Note: the PDK is modified. The flow below ran on IHP SG13G2 with a modified .lib file, in which the cells' delays, pin capacitances and power were randomly rescaled. The results are therefore not those of the original IHP SG13G2. The other PDK files (.lef, .gds, wire RC) are unchanged.

--- src/rtl/serial_adder_seq.sv ---
// Bit-serial adder: two cascaded half adders and a carry flop process one operand
// bit per clock, LSB first. The result is presented in parallel together with a done pulse.
module serial_adder_seq #(
    parameter int WIDTH = 8
) (
    input  logic             clk,
    input  logic             rst,
    input  logic             start,
    input  logic [WIDTH-1:0] A,
    input  logic [WIDTH-1:0] B,
    output logic             busy,
    output logic             done,
    output logic [WIDTH-1:0] Sum,
    output logic             Carry
);
    // state | meaning
    // IDLE  | waiting for start
    // RUN   | one operand bit added per cycle, LSB first
    // DONE  | Sum/Carry freshly updated; start here chains the next add
    localparam logic [1:0] IDLE = 2'd0;
    localparam logic [1:0] RUN  = 2'd1;
    localparam logic [1:0] DONE = 2'd2;

    localparam int CW = (WIDTH > 1) ? $clog2(WIDTH) : 1;
    localparam logic [CW-1:0] LAST = CW'(WIDTH - 1);

    // half adder cell: {carry, sum}
    function automatic logic [1:0] half_add(input logic x, input logic y);
        return {x & y, x ^ y};
    endfunction

    logic [1:0]       state;
    logic [WIDTH-1:0] opa;
    logic [WIDTH-1:0] opb;
    logic [WIDTH-1:0] res;
    logic [WIDTH-1:0] res_next;
    logic [CW-1:0]    cnt;
    logic             carry_ff;
    logic [1:0]       ha0;
    logic [1:0]       ha1;
    logic             cn;

    assign ha0 = half_add(opa[0], opb[0]);
    assign ha1 = half_add(ha0[0], carry_ff);
    assign cn  = ha0[1] | ha1[1];

    generate
        if (WIDTH == 1) begin : g_res_w1
            assign res_next = ha1[0];
        end else begin : g_res_wn
            assign res_next = {ha1[0], res[WIDTH-1:1]};
        end
    endgenerate

    assign busy = (state == RUN);
    assign done = (state == DONE);

    always_ff @(posedge clk) begin
        if (rst) begin
            state    <= IDLE;
            opa      <= '0;
            opb      <= '0;
            res      <= '0;
            cnt      <= '0;
            carry_ff <= 1'b0;
            Sum      <= '0;
            Carry    <= 1'b0;
        end else begin
            case (state)
                IDLE, DONE: begin
                    if (start) begin
                        opa      <= A;
                        opb      <= B;
                        res      <= '0;
                        cnt      <= '0;
                        carry_ff <= 1'b0;
                        state    <= RUN;
                    end else begin
                        state    <= IDLE;
                    end
                end
                RUN: begin
                    opa      <= opa >> 1;
                    opb      <= opb >> 1;
                    res      <= res_next;
                    carry_ff <= cn;
                    cnt      <= cnt + CW'(1);
                    // Capture on the last bit so Sum/Carry are valid while done is high.
                    if (cnt == LAST) begin
                        Sum   <= res_next;
                        Carry <= cn;
                        state <= DONE;
                    end
                end
                default: state <= IDLE;
            endcase
        end
    end
endmodule

--- config.mk ---
export PLATFORM = ihp-sg13g2
export DESIGN_NAME = serial_adder_seq
export DESIGN_NICKNAME = d
export VERILOG_FILES = /design/src/rtl/serial_adder_seq.sv
export SDC_FILE = /design/constraint.sdc
export NUM_CORES = 1
export LEC_CHECK = 0
export ABC_AREA = 1
export BUFFER_PORTS_ARGS = -buffer_cell sg13g2_buf_2
export CAP_MARGIN = 25
export CELL_PAD_IN_SITES_DETAIL_PLACEMENT = 0
export CELL_PAD_IN_SITES_GLOBAL_PLACEMENT = 1
export CORE_MARGIN = 20
export CORE_UTILIZATION = 48
export CTS_CLUSTER_SIZE = 5
export DETAILED_ROUTE_END_ITERATION = 16
export LIB_FILES = /design/modified/sg13g2_stdcell_typ_1p20V_25C.lib
export PLACE_DENSITY_LB_ADDON = 0.12
export SLEW_MARGIN = 40
export SYNTH_ARGS = -nofsm -noshare
export SYNTH_HDL_FRONTEND = slang
export SYNTH_SLANG_ARGS = --single-unit
--- constraint.sdc ---
create_clock -name clk -period 2.6 [get_ports clk]
set_input_delay 0.39 -clock clk [delete_from_list [all_inputs] [get_ports clk]]
set_output_delay 0.39 -clock clk [all_outputs]
set_load 0.005 [all_outputs]
--- ihp-sg13g2_excerpts/config.mk ---
# Some lines of ihp-sg13g2/config.mk
# A value set with ?= is a default, which the design's own settings replace.
export DONT_USE_CELLS += \
sg13g2_lgcp_1 \
sg13g2_sighold \
sg13g2_slgcp_1 \
sg13g2_dfrbp_2
export IO_PLACER_V ?= Metal2
export IO_PLACER_H ?= Metal3
export CORE_MARGIN ?= 17.5
export PLACE_DENSITY ?= 0.65
export MIN_ROUTING_LAYER    ?= Metal2
export MAX_ROUTING_LAYER    ?= Metal5
--- ihp-sg13g2_excerpts/tech.lef ---
# Some lines of ihp-sg13g2/lef/sg13g2_tech.lef
LAYER Metal2
  TYPE ROUTING ;
  DIRECTION VERTICAL ;
  PITCH 0.48 ;
  WIDTH 0.20 ;
END Metal2
LAYER Metal3
  TYPE ROUTING ;
  DIRECTION HORIZONTAL ;
  PITCH 0.42 ;
  WIDTH 0.20 ;
END Metal3
LAYER Metal4
  TYPE ROUTING ;
  DIRECTION VERTICAL ;
  PITCH 0.48 ;
  WIDTH 0.20 ;
END Metal4
LAYER Metal5
  TYPE ROUTING ;
  DIRECTION HORIZONTAL ;
  PITCH 0.42 ;
  WIDTH 0.20 ;
END Metal5
# Some lines of ihp-sg13g2/lef/sg13g2_stdcell.lef
SITE CoreSite
  CLASS CORE ;
  SIZE 0.48 BY 3.78 ;
END CoreSite
--- ihp-sg13g2_excerpts/setRC.tcl ---
# Some lines of ihp-sg13g2/setRC.tcl
# kohm/um and pF/um, for estimates until the routed wires are extracted.
set_layer_rc -layer Metal2 -resistance 2.53519E-03 -capacitance 1.69121E-04
set_layer_rc -layer Metal3 -resistance 1.54329E-03 -capacitance 1.82832E-04
set_layer_rc -layer Metal4 -resistance 6.31424E-04 -capacitance 1.66454E-04
set_layer_rc -layer Metal5 -resistance 6.84051E-04 -capacitance 8.57431E-05
set_wire_rc -signal -resistance 2.07259E-03 -capacitance 1.73072E-04
set_wire_rc -clock -resistance 2.48603E-03 -capacitance 1.44812E-04
--- ihp-sg13g2_excerpts/modified/cells.lib ---
/* modified .lib: these are not the original PDK's values */
/* An excerpt, not the whole library; the values are the modified ones that the flow read. It holds,
   for a selection of cell families, the type with the most total area after synthesis (run 1). Some
   cells of the worst setup path after synthesis (run 1) are included. Some of that path's arcs have
   their delay table, with only the index points near the path's slews and loads. Further tables are
   examples, with their first few index points only. Everything else is left out. */
/* /design/modified/sg13g2_stdcell_typ_1p20V_25C.lib (modified) */
library (sg13g2_stdcell_typ_1p20V_25C) {
  delay_model : table_lookup;
  capacitive_load_unit (1,pf);
  leakage_power_unit : "1pW";
  time_unit : "1ns";
  voltage_unit : "1V";
  input_threshold_pct_fall : 50;
  input_threshold_pct_rise : 50;
  nom_voltage : 1.2;
  output_threshold_pct_fall : 50;
  output_threshold_pct_rise : 50;
  slew_lower_threshold_pct_fall : 20;
  slew_lower_threshold_pct_rise : 20;
  slew_upper_threshold_pct_fall : 80;
  slew_upper_threshold_pct_rise : 80;
  power_lut_template (POWER_7x7ds1) {
    variable_1 : input_transition_time;
    variable_2 : total_output_net_capacitance;
  }
  lu_table_template (TIMING_DELAY_7x7ds1) {
    variable_1 : input_net_transition;
    variable_2 : total_output_net_capacitance;
  }
  power_lut_template (passive_POWER_7x1ds1) {
    variable_1 : input_transition_time;
  }
  cell (sg13g2_a21oi_1) {
    area : 9.072;
    cell_leakage_power : 143.096;
    pin (Y) {
      direction : "output";
      function : "!((A1*A2)+B1)";
      timing () {
        related_pin : "A1";
        timing_sense : negative_unate;
        timing_type : combinational;
        cell_rise (TIMING_DELAY_7x7ds1) {
          index_1 ("0.0186, 0.0966, 0.174");
          index_2 ("0.001, 0.0234");
          values ( \
            "0.0562922, 0.214444", \
            "0.0871774, 0.253394", \
            "0.104084, 0.286142" \
          );
        }
      }
    }
    pin (A1) {
      direction : "input";
      capacitance : 0.0030742;
    }
    pin (A2) {
      direction : "input";
      capacitance : 0.00311048;
    }
    pin (B1) {
      direction : "input";
      capacitance : 0.00293586;
    }
  }
  cell (sg13g2_and2_1) {
    area : 9.072;
    cell_leakage_power : 177.517;
    pin (X) {
      direction : "output";
      function : "(A*B)";
      timing () {
        related_pin : "A";
        timing_sense : positive_unate;
        timing_type : combinational;
        cell_rise (TIMING_DELAY_7x7ds1) {
          index_1 ("0.0186, 0.0966");
          index_2 ("0.001, 0.0234");
          values ( \
            "0.0656345, 0.133731", \
            "0.0975023, 0.166563" \
          );
        }
      }
    }
    pin (A) {
      direction : "input";
      capacitance : 0.00177979;
    }
    pin (B) {
      direction : "input";
      capacitance : 0.00177528;
    }
  }
  cell (sg13g2_buf_8) {
    area : 23.5872;
    cell_leakage_power : 921.278;
    pin (X) {
      direction : "output";
      function : "A";
      timing () {
        related_pin : "A";
        timing_sense : positive_unate;
        timing_type : combinational;
        cell_rise (TIMING_DELAY_7x7ds1) {
          index_1 ("0.0186, 0.0966");
          index_2 ("0.001, 0.1872");
          values ( \
            "0.0983319, 0.226531", \
            "0.164874, 0.295143" \
          );
        }
      }
    }
    pin (A) {
      direction : "input";
      capacitance : 0.00839446;
    }
  }
  cell (sg13g2_dfrbpq_1) {
    area : 48.9888;
    cell_leakage_power : 1332.45;
    pin (Q) {
      direction : "output";
      function : "IQ";
      timing () {
        related_pin : "CLK";
        timing_sense : non_unate;
        timing_type : rising_edge;
        cell_rise (TIMING_DELAY_7x7ds1) {
          index_1 ("0.0186, 0.0966");
          index_2 ("0.001, 0.0234, 0.039");
          values ( \
            "0.228216, 0.323472, 0.386713", \
            "0.283069, 0.379165, 0.442576" \
          );
        }
      }
    }
    pin (CLK) {
      direction : "input";
      capacitance : 0.00249271;
      internal_power () {
        rise_power (passive_POWER_7x1ds1) {
          index_1 ("0.0186, 0.0966, 0.174");
          values ( \
            "0.0108259, 0.0104473, 0.0104732" \
          );
        }
      }
    }
    pin (D) {
      direction : "input";
      capacitance : 0.00127766;
    }
    pin (RESET_B) {
      direction : "input";
      capacitance : 0.00457799;
    }
    ff (IQ,IQN) {
      clear : "RESET_B'";
      clocked_on : "CLK";
      next_state : "D";
    }
  }
  cell (sg13g2_inv_1) {
    area : 5.4432;
    cell_leakage_power : 103.955;
    pin (Y) {
      direction : "output";
      function : "!(A)";
      timing () {
        related_pin : "A";
        timing_sense : negative_unate;
        timing_type : combinational;
        cell_rise (TIMING_DELAY_7x7ds1) {
          index_1 ("0.0186, 0.0966");
          index_2 ("0.001, 0.0234, 0.039");
          values ( \
            "0.0355769, 0.146872, 0.221677", \
            "0.0689118, 0.220366, 0.298152" \
          );
        }
      }
    }
    pin (A) {
      direction : "input";
      capacitance : 0.00200722;
    }
  }
  cell (sg13g2_inv_4) {
    area : 10.8864;
    pin (Y) {
      direction : "output";
      function : "!(A)";
      timing () {
        related_pin : "A";
        timing_sense : negative_unate;
        timing_type : combinational;
        cell_rise (TIMING_DELAY_7x7ds1) {
          index_1 ("0.0186, 0.0966");
          index_2 ("0.001, 0.0936, 0.156");
          values ( \
            "0.0289083, 0.146029, 0.221122", \
            "0.0537442, 0.219406, 0.297404" \
          );
        }
      }
    }
    pin (A) {
      direction : "input";
      capacitance : 0.00785477;
    }
  }
  cell (sg13g2_nand2_1) {
    area : 7.2576;
    cell_leakage_power : 113.744;
    pin (Y) {
      direction : "output";
      function : "!(A*B)";
      timing () {
        related_pin : "A";
        timing_sense : negative_unate;
        timing_type : combinational;
        cell_fall (TIMING_DELAY_7x7ds1) {
          index_1 ("0.0186, 0.0966, 0.174");
          index_2 ("0.001, 0.0234");
          values ( \
            "0.0289433, 0.119176", \
            "0.050814, 0.158975", \
            "0.0631418, 0.19315" \
          );
        }
      }
      internal_power () {
        related_pin : "B";
        rise_power (POWER_7x7ds1) {
          index_1 ("0.0186, 0.0966, 0.174");
          index_2 ("0.001, 0.0234");
          values ( \
            "0.00243605, 0.0026203", \
            "0.00224554, 0.0024503", \
            "0.00239083, 0.00237329" \
          );
        }
      }
    }
    pin (A) {
      direction : "input";
      capacitance : 0.00268391;
    }
    pin (B) {
      direction : "input";
      capacitance : 0.00276965;
    }
  }
  cell (sg13g2_nand2_2) {
    area : 10.8864;
    pin (Y) {
      direction : "output";
      function : "!(A*B)";
      timing () {
        related_pin : "A";
        timing_sense : negative_unate;
        timing_type : combinational;
        cell_fall (TIMING_DELAY_7x7ds1) {
          index_1 ("0.0186, 0.0966");
          index_2 ("0.001, 0.0468");
          values ( \
            "0.0266486, 0.123348", \
            "0.0467176, 0.16309" \
          );
        }
      }
    }
    pin (A) {
      direction : "input";
      capacitance : 0.00520021;
    }
    pin (B) {
      direction : "input";
      capacitance : 0.00531321;
    }
  }
  cell (sg13g2_nor2_1) {
    area : 7.2576;
    cell_leakage_power : 122.727;
    pin (Y) {
      direction : "output";
      function : "!(A+B)";
      timing () {
        related_pin : "A";
        timing_sense : negative_unate;
        timing_type : combinational;
        cell_rise (TIMING_DELAY_7x7ds1) {
          index_1 ("0.0186, 0.0966");
          index_2 ("0.001, 0.0234");
          values ( \
            "0.0494985, 0.204042", \
            "0.0774205, 0.240767" \
          );
        }
      }
      internal_power () {
        related_pin : "B";
        rise_power (POWER_7x7ds1) {
          index_1 ("0.0186, 0.0966, 0.174");
          index_2 ("0.001, 0.0234, 0.039");
          values ( \
            "0.00261938, 0.0031093, 0.00311224", \
            "0.00252156, 0.00281228, 0.00285393", \
            "0.00270225, 0.00278635, 0.00280867" \
          );
        }
      }
    }
    pin (A) {
      direction : "input";
      capacitance : 0.00218929;
    }
    pin (B) {
      direction : "input";
      capacitance : 0.00210172;
    }
  }
  cell (sg13g2_tiehi) {
    area : 7.2576;
    cell_leakage_power : 106.261;
    pin (L_HI) {
      direction : "output";
      function : "1";
    }
  }
}
The following results are with the modified .lib, not the original.
* Word level (Yosys, flattened, before mapping) *
Cells that the tools add are included.

storage, ports and cells
  logic and storage cells = 37
  register bits after elaboration = 39
  input bits = 19
  output and inout port bits = 11

cells by class
  $add $sub $neg = 1
  bitwise gates (word level) = 5
  eq/ne operators = 5
  reduce and logical (&&, ||, !) cells = 5
  multiplexer cells = 13

operators by type and width
  cell                 number
  $pmux 8 s2           3
  $mux 8               3
  $pmux 3 s2           1
  $pmux 2 s2           1
  $reduce_and 2->1     2
  $add 3x1->3 const B  1
  $eq 3x3->1 const B   1
  $mux 3               1
  $and 1x1->1          2
  $eq 2x1->1 const B   1
  $eq 2x2->1 const B   1
  $logic_not 2->1      1
  $mux 1               2
  $mux 2               1
  $ne 2x1->1 const B   1
  $ne 2x2->1 const B   1
  $pmux 1 s2           1
  $reduce_bool 2->1    1
  $reduce_or 2->1      1
  $xor 1x1->1          2
  $or 1x1->1           1

* Depth between registers and ports, before layout *
Gate-level depths: netlist (run 1).

  word-level depth = 4
  gate-level depth with buffers = 9

* Worst setup path after synthesis (run 1) *
Ideal clock, no wire load.

  path type = input -> register
  start = in start
  end = reg cnt[1]
  library setup time = 0.176 ns
  stages on the path = 8
  slack = 1.511 ns
  arrival = 0.913 ns
  cell sequence = nand2b_2 -> nand2_2 -> inv_4 -> buf_8 -> nand2_1 -> nand2_1 -> nand2_1 -> inv_1

between the ends
  longest elaborated chain between the ends = 2

ends and longest elaborated chain
  element                            line  RTL
  start: declaration                 8     input logic start,
  $ne 2x2->1 (no source line)        -
  $reduce_and 2->1 (no source line)  -
  end signal: assignment             87    cnt <= cnt + CW'(1);
  end: declaration                   37    logic [CW-1:0] cnt;

No other way between the ends.
A chain may end at the register's enable or synchronous reset.

* Worst setup path in the final report (run 1) *
  start = reg state[0]
  end = out busy

between the ends
  longest elaborated chain between the ends = 1

ends and longest elaborated chain
  element                   line  RTL
  start: declaration        32    logic [1:0] state;
  start signal: assignment  60    state <= IDLE;
  start signal: assignment  77    state <= RUN;
  start signal: assignment  79    state <= IDLE;
  $eq 2x1->1                55    assign busy = (state == RUN);
  end: declaration          11    output logic busy,

No other way between the ends.

* The excerpt's cells in the synthesized netlist (run 1) *
instances and area
  cell                           number  area (um^2)
  dfrbpq_1                       38      1861.6
  nand2_1                        61      442.7
  nor2_1                         38      275.8
  inv_1                          17      92.5
  buf_8                          3       70.8
  inv_4                          3       32.7
  a21oi_1                        3       27.2
  nand2_2                        2       21.8
  and2_1                         1       9.1
  tiehi                          1       7.3
  types not in the excerpt (13)  56      575.2
  total                          223     3416.5

* Worst setup path after synthesis (run 1), arc by arc *
Ideal clock, no wire load.

launch
  path type = input -> register
  input arrival = 0.3900 ns

arc by arc
  cell      pins    edges         slew at the input (ns)  fanout  load capacitance (pF)  cell delay (ns)  arrival at the output (ns)
  nand2b_2  B -> Y  fall -> rise  0.0000                  8       0.0212                 0.0408           0.4308
  nand2_2   A -> Y  rise -> fall  0.0589                  7       0.0262                 0.0958           0.5266
  inv_4     A -> Y  fall -> rise  0.0892                  3       0.0140                 0.0740           0.6006
  buf_8     A -> X  rise -> rise  0.0593                  10      0.0272                 0.1512           0.7518
  nand2_1   A -> Y  rise -> fall  0.0507                  1       0.0026                 0.0451           0.7970
  nand2_1   A -> Y  fall -> rise  0.0331                  1       0.0027                 0.0306           0.8276
  nand2_1   A -> Y  rise -> fall  0.0302                  1       0.0020                 0.0362           0.8638
  inv_1     A -> Y  fall -> rise  0.0469                  1       0.0013                 0.0492           0.9130

at the end point
  arrival = 0.9130 ns
  required time = 2.4244 ns
  slack = 1.5114 ns

The following results are with the modified .lib, not the original.
==> impl_metrics.json, run 1 <==
{
  "pins_over_their_fanout_limit": 0,
  "drt-vias-per-instance": 4.833,
  "syn-cell-area_um2": 3417,
  "worstSetupEndpointType": "primary output",
  "h_tree_depth": 3,
  "place_congestion": 0.4744,
  "number_of_antenna_diodes": 0,
  "finalHoldWorstSlack_ns": 0.2524,
  "slew-limit-headroom_pct": 87.85,
  "fin_worst_skew_ns": 0.006966,
  "fp.dieArea_um2": 15470,
  "grt.total_usage_pct": 5.258,
  "pre_cts_slack_ns": 0.9446,
  "synth_unique_cells": 23,
  "avgSynthCellArea_um2": 15.32,
  "setup_slack_ns": 0.8459,
  "number_of_tap_cells_inserted": 0,
  "final-setup-viol-count": 0,
  "power_per_cell_area_nw_per_um2": 287.2,
  "grt_max_degree": 9,
  "cts_tree": "built",
  "timing_worst_slew_pin_value_ns": 0.3046,
  "outcome": "finished, final reports clean",
  "layout.nets": 325,
  "chipHeight_um": 124.4,
  "crit_required_ns": 2.21,
  "wl_per_cell_um": 17.71,
  "detailroute.wirelength.metal4_um": 86,
  "count_of_final_max_slew_check_failures": 0,
  "grt_pass1_wl_mm": 9.028,
  "fillerInstances": 387,
  "crit_type": "register to primary output",
  "overall_via_count_from_detail_route": 1479,
  "drt_drc_violations_left": 0,
  "postCtsHoldBufs": 0,
  "crit_path_max_fanout": 8,
  "num_io_pins": 30,
  "mostFrequentLayoutCells": "nand2_1 (61), dfrbpq_1 (38), tiehi (38), nor2_1 (38), buf_2 (32)",
  "synth_sequential_area_ratio_pct": 54.49,
  "die-width_um": 124.4,
  "route.layer.metal2.wl_mm": 2.864,
  "placeable_core_area_um2": 6668,
  "netlist_instances": 223,
  "grt_pass1_vias": 1612,
  "power.ir.vdd_worst_mv": 2.800,
  "drive_gt1_share_pct": 17.32,
  "ant_nets": 0,
  "final_design_area_no_fill_um2": 4082,
  "cts_resizes": 0,
  "cap_viol_max_count": 0,
  "drt-total-wl_mm": 5.418,
  "metal3_wirelength_mm": 2.467,
  "synthesis_to_finish_area_growth_pct": 19.49,
  "arrival_time_of_data_at_the_critical_path_endpoint_ns": 1.36,
  "drtIter0Drc": 31,
  "rows": 21,
  "ctsRootBufferMaster": "buf_4",
  "clock_sinks": 38,
  "setup_repair_after_global_routing_missed_its_margin": "false",
  "min_path_type": "primary input to register",
  "clkSlewWorstSetupHoldPaths_ns": 0.07,
  "achievable-frequency_mhz": 570.1,
  "yosys_warnings": 1,
  "dpl-instance-area_um2": 3934,
  "floorplan.initialDensity_pct": 51.24,
  "max-clock-path-buffers": 2,
  "insertion_delay_ns": 0.44,
  "place.detailed.hpwl_mm": 4.222,
  "port_buffers": 29,
  "hold_viol": 0,
  "antenna_found_initial": 0,
  "layout.cells.most_common": "nand2_1",
  "ys_ff_latch": 38,
  "drt_pre_antenna_iters": 4,
  "cellLeakagePower_nw": 317.3,
  "finalSetupTns_ns": 0,
  "worst_setup_path_start_kind": "register",
  "overflow": 0,
  "post_cts_setup_inserts": 0,
  "timing.final.crit_period_ns": 1.754,
  "numCtsBuffers": 9,
  "final.period_utilization_pct": 67.46
}
==> synth_stat cells, drive strengths merged <==
cell | number | area, µm²
nand2 | 63 | 464.5
nor2 | 40 | 297.6
dfrbpq | 38 | 1862
inv | 22 | 150.6
nor3 | 15 | 136.1
nor4 | 14 | 174.2
nand3 | 11 | 99.79
buf | 9 | 125.2
nand2b | 5 | 50.80
a21oi | 3 | 27.22
a21o | 1 | 12.70
and2 | 1 | 9.072
tiehi | 1 | 7.258
==> layer usage <==
layer	share of wire (%)	GRT usage [%]	vias to the layer above
Metal1	-	-	865
Metal2	53	13.28	599
Metal3	46	8.362	15
Metal4	1.6	0	0
Metal5	0	0	-
==> metrics by stage <==
step,util (%),power [mW],cells
final,61.22,1.172,306
after global routing,61.22,1.220,306
after CTS,61.22,1.183,306
after detailed placement,58.99,0.9163,295
after global placement,58.99,0.9148,295
after floorplan,-,0.8952,260
==> registers in the layout (all words and copies together) (netlist names) <==
| name | count |
|---|---|
| Sum | 8 |
| opa | 8 |
| opb | 8 |
| res | 7 |
| cnt | 3 |
| state | 2 |
| Carry | 1 |
| carry_ff | 1 |
==> final timing paths <==
path / slack [ns] / cells past startpoint / to / from
setup / recovery: 0.85 / 4 / busy / state[0]
hold / removal: 0.25 / 5 / opb[7] / B[7]
setup reg to reg: 1.12 / 6 / opa[2] / state[1]
hold reg to reg: 0.41 / 2 / Sum[6] / Sum[6]
==> final cells by class <==
| type | instances | area, µm² | share of cell area, % |
|---|---|---|---|
| flip-flops and latches | 38 | 1862 | 45.60 |
| repair buffers | 44 | 373.8 | 9.156 |
| tie cells | 38 | 275.8 | 6.756 |
| inverters | 22 | 150.6 | 3.689 |
| multi-input cells | 153 | 1272 | 31.16 |
| clock buffers | 11 | 148.8 | 3.644 |
==> cells by family after synthesis <==
kind of cell | count (synthesis) | synth area share [%]
other | 1 | 0.2124
AOI/OAI and AO/OA | 4 | 1.168
buffers and inverters | 31 | 8.072
DFF | 38 | 54.49
and+or+nand+nor | 149 | 36.06
==> report_power, final <==
group          total, mW  internal (mW)  switching, mW
combinational     0.0907         0.0416         0.0490
sequential         0.809          0.801        0.00798
clock              0.273          0.150          0.123
==> critical path: stages, from the launching register on <==
cell and delay [ns]:
dfrbpq_1 0.32, nand2_2 0.13, inv_8 0.09, buf_2 0.20, buf_2 0.19
Power figures use the tool's default switching activity.
==> run 2, diff against run 1 <==
--- a/config.mk
+++ b/config.mk
@@ -11,7 +11,7 @@
 export CELL_PAD_IN_SITES_DETAIL_PLACEMENT = 0
 export CELL_PAD_IN_SITES_GLOBAL_PLACEMENT = 1
 export CORE_MARGIN = 20
-export CORE_UTILIZATION = 48
+export CORE_UTILIZATION = 40
 export CTS_CLUSTER_SIZE = 5
 export DETAILED_ROUTE_END_ITERATION = 16
 export LIB_FILES = /design/modified/sg13g2_stdcell_typ_1p20V_25C.lib
==> constraint.sdc (replaced) <==
create_clock -name clk -period 1.5 [get_ports clk]
set_input_delay 0.225 -clock clk [delete_from_list [all_inputs] [get_ports clk]]
set_output_delay 0.225 -clock clk [all_outputs]
set_load 0.005 [all_outputs]
The following results are with the modified .lib, not the original.
==> impl_metrics.json, run 2 (synthesis results as in run 1) <==
{
  "slew-limit-headroom_pct": 90.38,
  "setup_slack_ns": 0.05791,
  "chipHeight_um": 132.4,
  "drt-vias-per-instance": 4.830,
  "crit_path_max_fanout": 8,
  "metal3_track_demand_over_resource_in_global_routing_pct": 7.681,
  "biggestRegsByFlops": "Sum (8), opa (8), opb (8)",
  "crit_type": "register to primary output",
  "max-clock-path-buffers": 2,
  "dpl-instance-area_um2": 3964,
  "final.period_utilization_pct": 96.14,
  "final_core_utilization_pct": 52.38,
  "power_per_cell_area_nw_per_um2": 490.3,
  "drtIter0Drc": 32,
  "area.sequential_um2": 1862,
  "fp.dieArea_um2": 17540,
  "worstSetupEndpointType": "primary output",
  "overflow": 0,
  "die-width_um": 132.4,
  "setup_repair_after_global_routing_missed_its_margin": "true",
  "clkSlewWorstSetupHoldPaths_ns": 0.07,
  "power.ir.vdd_worst_mv": 2.945,
  "achievable-frequency_mhz": 693.4,
  "fin_worst_skew_ns": 0.008377,
  "hold_viol": 0,
  "final-setup-viol-count": 0,
  "place.detailed.hpwl_mm": 4.529,
  "groute.layer.metal4.usage_pct": 0,
  "postCtsHoldBufs": 0,
  "cap_viol_max_count": 0,
  "clock_sinks": 38,
  "arrival_time_of_data_at_the_critical_path_endpoint_ns": 1.22,
  "synthesis_to_finish_area_growth_pct": 22.84,
  "design_power_total_mw": 2.058,
  "drive_gt1_share_pct": 19.55,
  "final_design_area_no_fill_um2": 4197,
  "rows": 23,
  "ant_nets": 0,
  "cellLeakagePower_nw": 460.6,
  "grtUsagemetal2_pct": 12.73,
  "wl_per_cell_um": 18.32,
  "drt_drc_violations_left": 0,
  "pins_over_their_fanout_limit": 0,
  "crit_required_ns": 1.27,
  "min_path_type": "primary input to register",
  "number_of_antenna_diodes": 0,
  "mostFrequentLayoutCells": "nand2_1 (61), dfrbpq_1 (38), tiehi (38), nor2_1 (38), buf_2 (37)",
  "multi_input_comb_area_um2": 1272,
  "floorplan.initialDensity_pct": 42.64,
  "grt_pass1_wl_mm": 9.770,
  "count_of_final_max_slew_check_failures": 0,
  "pre_cts_slack_ns": 0.2146,
  "grt.total_usage_pct": 4.943,
  "antenna_found_initial": 0,
  "cts_tree": "built",
  "worst_setup_path_start_kind": "register",
  "placeable_core_area_um2": 8012,
  "ctsRootBufferMaster": "buf_4",
  "outcome": "finished, final reports clean",
  "num_io_pins": 30,
  "final_cells": 312,
  "h_tree_depth": 3,
  "grt_max_degree": 9,
  "fillerInstances": 494,
  "overall_via_count_from_detail_route": 1507,
  "place_congestion": 0.4702,
  "drt_pre_antenna_iters": 4,
  "timing.final.crit_period_ns": 1.442,
  "drt-total-wl_mm": 5.717,
  "layout.cells.most_common": "nand2_1",
  "number_of_tap_cells_inserted": 0,
  "busiest_layer": "Metal2",
  "insertion_delay_ns": 0.43,
  "dp.cells": 299,
  "port_buffers": 29,
  "timing_worst_slew_pin_value_ns": 0.2412,
  "grt_pass1_vias": 1673,
  "layout.nets": 331,
  "numCtsBuffers": 9
}
-- run 2: changes by cell type in the layout (fill, tap and decap cells not counted) --
cell	change
buf_1	-2
buf_4	+1
buf_8	+1
buf_2	+5
buf_16	+1
-- run 2: timing repair --
item	4_1_cts	5_1_grt
resized for setup	2	8
setup buffers	2	0
endpoints found under the setup margin	1	25
-- run 2: worst max-delay path, stage by stage, from the launching register on --
cell,delay [ns]
dfrbpq_1,0.29
inv_4,0.05
nand2_2,0.09
inv_8,0.09
buf_16,0.15
buf_8,0.13
-- run 2: area by class of cell --
class	count	area share, %
Multi-Input combinational cell	153	30.31
Timing Repair Buffer	50	11.63
Inverter	22	3.588
Sequential cell	38	44.36
Tie cell	38	6.572
Clock buffer	11	3.545
-- run 2: stage by stage --
stage / TNS, ns / hold slack, ns
detailed placement: 0 / 0.3838
floorplan: 0 / 0.3670
CTS: 0 / 0.06814
finish: 0 / 0.08151
global route: -0.05684 / 0.06594
global placement: 0 / 0.3793
-- run 2: metal layers --
metal   vias to the layer above  routed length (µm)
Metal4                        0                  39
Metal3                        9                2492
Metal2                      622                3186
Metal5                        -                   0
Metal1                      876                   -
-- run 2: report_power, final --
group | total (mW) | switching (mW) | internal (mW)
sequential | 1.40 | 0.0149 | 1.39
clock | 0.474 | 0.213 | 0.260
combinational | 0.181 | 0.0909 | 0.0900
total | 2.06 | 0.319 | 1.74
-- run 2: worst paths after layout --
path	depth (start not counted)	slack, ns	endpoint	from
hold reg to reg	2	0.40	Sum[6]	Sum[6]
setup / recovery	5	0.06	busy	state[1]
hold / removal	5	0.08	opb[7]	B[7]
setup reg to reg	8	0.13	Sum[2]	state[1]
==> run 3, diff against run 2 <==
--- a/config.mk
+++ b/config.mk
@@ -9,9 +9,9 @@
 export BUFFER_PORTS_ARGS = -buffer_cell sg13g2_buf_2
 export CAP_MARGIN = 25
 export CELL_PAD_IN_SITES_DETAIL_PLACEMENT = 0
-export CELL_PAD_IN_SITES_GLOBAL_PLACEMENT = 1
+export CELL_PAD_IN_SITES_GLOBAL_PLACEMENT = 2
 export CORE_MARGIN = 20
-export CORE_UTILIZATION = 40
+export CORE_UTILIZATION = 33
 export CTS_CLUSTER_SIZE = 5
 export DETAILED_ROUTE_END_ITERATION = 16
 export LIB_FILES = /design/modified/sg13g2_stdcell_typ_1p20V_25C.lib
The following results are with the modified .lib, not the original.
==> impl_metrics.json, run 3 (synthesis results as in run 1) <==
{
  "drt_pre_antenna_iters": 4,
  "fin_worst_skew_ns": 0.009250,
  "ff2ff_setup_slack_ns": 0.12,
  "ctsRootBufferMaster": "buf_4",
  "overall_via_count_from_detail_route": 1512,
  "power.clock.fraction_pct": 23.3,
  "power_report.internal_total_mw": 1.754,
  "layout.cells.most_common": "nand2_1",
  "mostFrequentLayoutCells": "nand2_1 (61), tiehi (38), nor2_1 (38)",
  "drt_drc_violations_left": 0,
  "layout.nets": 333,
  "number_of_antenna_diodes": 0,
  "wl_per_cell_um": 19.52,
  "antenna_found_initial": 0,
  "worst_setup_path_start_kind": "register",
  "count_of_final_max_slew_check_failures": 0,
  "crit_required_ns": 1.27,
  "pins_over_their_fanout_limit": 0,
  "number_of_tap_cells_inserted": 0,
  "crit_type": "register to primary output",
  "timing.final.crit_period_ns": 1.415,
  "hold_viol": 0,
  "place_congestion": 0.4728,
  "grt.total_usage_pct": 4.508,
  "power.ir.vdd_worst_mv": 3.519,
  "crit_path_max_fanout": 6,
  "cts_tree": "built",
  "final-setup-viol-count": 0,
  "power.share.combinational_pct": 9.6,
  "synthesis_to_finish_area_growth_pct": 25.60,
  "drive_gt1_share_pct": 19.43,
  "drt-vias-per-instance": 4.815,
  "port_buffers": 29,
  "grt_pass1_wl_mm": 9.777,
  "insertion_delay_ns": 0.43,
  "clkSlewWorstSetupHoldPaths_ns": 0.08,
  "place.detailed.hpwl_mm": 4.601,
  "power_per_cell_area_nw_per_um2": 487.0,
  "dp.cells": 296,
  "placeable_core_area_um2": 9954,
  "max-clock-path-buffers": 2,
  "arrival_time_of_data_at_the_critical_path_endpoint_ns": 1.19,
  "drtIter0Drc": 53,
  "min_path_type": "primary input to register",
  "clock_sinks": 38,
  "cellLeakagePower_nw": 663.1,
  "grt_max_degree": 9,
  "power.switching_mw": 0.3348,
  "finalSetupTns_ns": 0,
  "dpl-instance-area_um2": 4006,
  "overflow": 0,
  "grt_pass1_vias": 1641,
  "startpoint": "state[1]",
  "final_design_area_no_fill_um2": 4291,
  "worstHoldStart": "A[7]",
  "worstSetupEndpointType": "primary output",
  "numCtsBuffers": 9,
  "drt-total-wl_mm": 6.128,
  "cap_viol_max_count": 0,
  "fp.dieArea_um2": 20090,
  "r2r-start": "state[1]",
  "die-width_um": 141.8,
  "h_tree_depth": 3,
  "rows": 26,
  "ant_nets": 0,
  "postCtsHoldBufs": 0,
  "timing_worst_slew_pin_value_ns": 0.2819,
  "seqPwrFrac_pct": 67.1,
  "floorplan.initialDensity_pct": 34.32,
  "setup_repair_after_global_routing_missed_its_margin": "true",
  "num_io_pins": 30,
  "slew-limit-headroom_pct": 88.76,
  "outcome": "finished, final reports clean",
  "achievable-frequency_mhz": 706.9,
  "final_cells": 314,
  "power.share.switching_pct": 16.02,
  "chipHeight_um": 141.8,
  "biggestRegsByFlops": "Sum (8), opa (8), opb (8)",
  "final.period_utilization_pct": 94.31
}
run 3: final timing paths:
kind,to,depth (start not counted)
worst max-delay path,busy,5
worst min-delay path,opa[7],5
worst max register to register,cnt[1],9
worst min register to register,Sum[5],2
run 3: final cells by class:
type / count / area [µm²]
Inverter: 22 / 150.6
Sequential cell: 38 / 1863
Fill cell: 667 / 5663
Timing Repair Buffer: 52 / 580.6
Clock buffer: 11 / 148.8
Tie cell: 38 / 275.8
Multi-Input combinational cell: 153 / 1272
run 3: stage by stage:
step / hold WS [ns] / util [%] / power, mW / worst slack [ns]
final: 0.07448 / 43.11 / 2.090 / 0.08532
after global routing: 0.06494 / 43.11 / 2.186 / -0.01136
after CTS: 0.05554 / 42.00 / 2.098 / 0.008529
after detailed placement: 0.3817 / 40.25 / 1.608 / 0.2223
after global placement: 0.3781 / 40.25 / 1.608 / 0.2518
after floorplan: 0.3670 / - / 1.552 / 0.4480
run 3: layer usage:
metal,up-vias,track usage [%],wire length [µm]
Metal5,-,0,0
Metal4,0,0,6
Metal3,4,7.752,2928
Metal2,624,10.60,3193
Metal1,884,-,-
run 3: timing repair:
| action | in CTS | in global routing |
|---|---|---|
| gates cloned | 0 | 0 |
| setup buffers | 1 | 6 |
| gates resized for setup | 3 | 6 |
| endpoints found under the setup margin | 1 | 23 |
| pin swaps | 1 | 1 |
run 3: power by group through the flow:
stage	logic [mW]	clock network (mW)	registers, mW
floorplan	0.126	0	1.43
global placement	0.177	0	1.43
detailed placement	0.177	0	1.43
CTS	0.183	0.515	1.40
global route	0.228	0.555	1.40
finish	0.200	0.487	1.40
run 3: critical path, cell delays in order, from the launching register on:
cell      delay, ns
dfrbpq_1       0.29
inv_4          0.05
nand2_2        0.08
inv_8          0.07
buf_16         0.14
buf_16         0.12
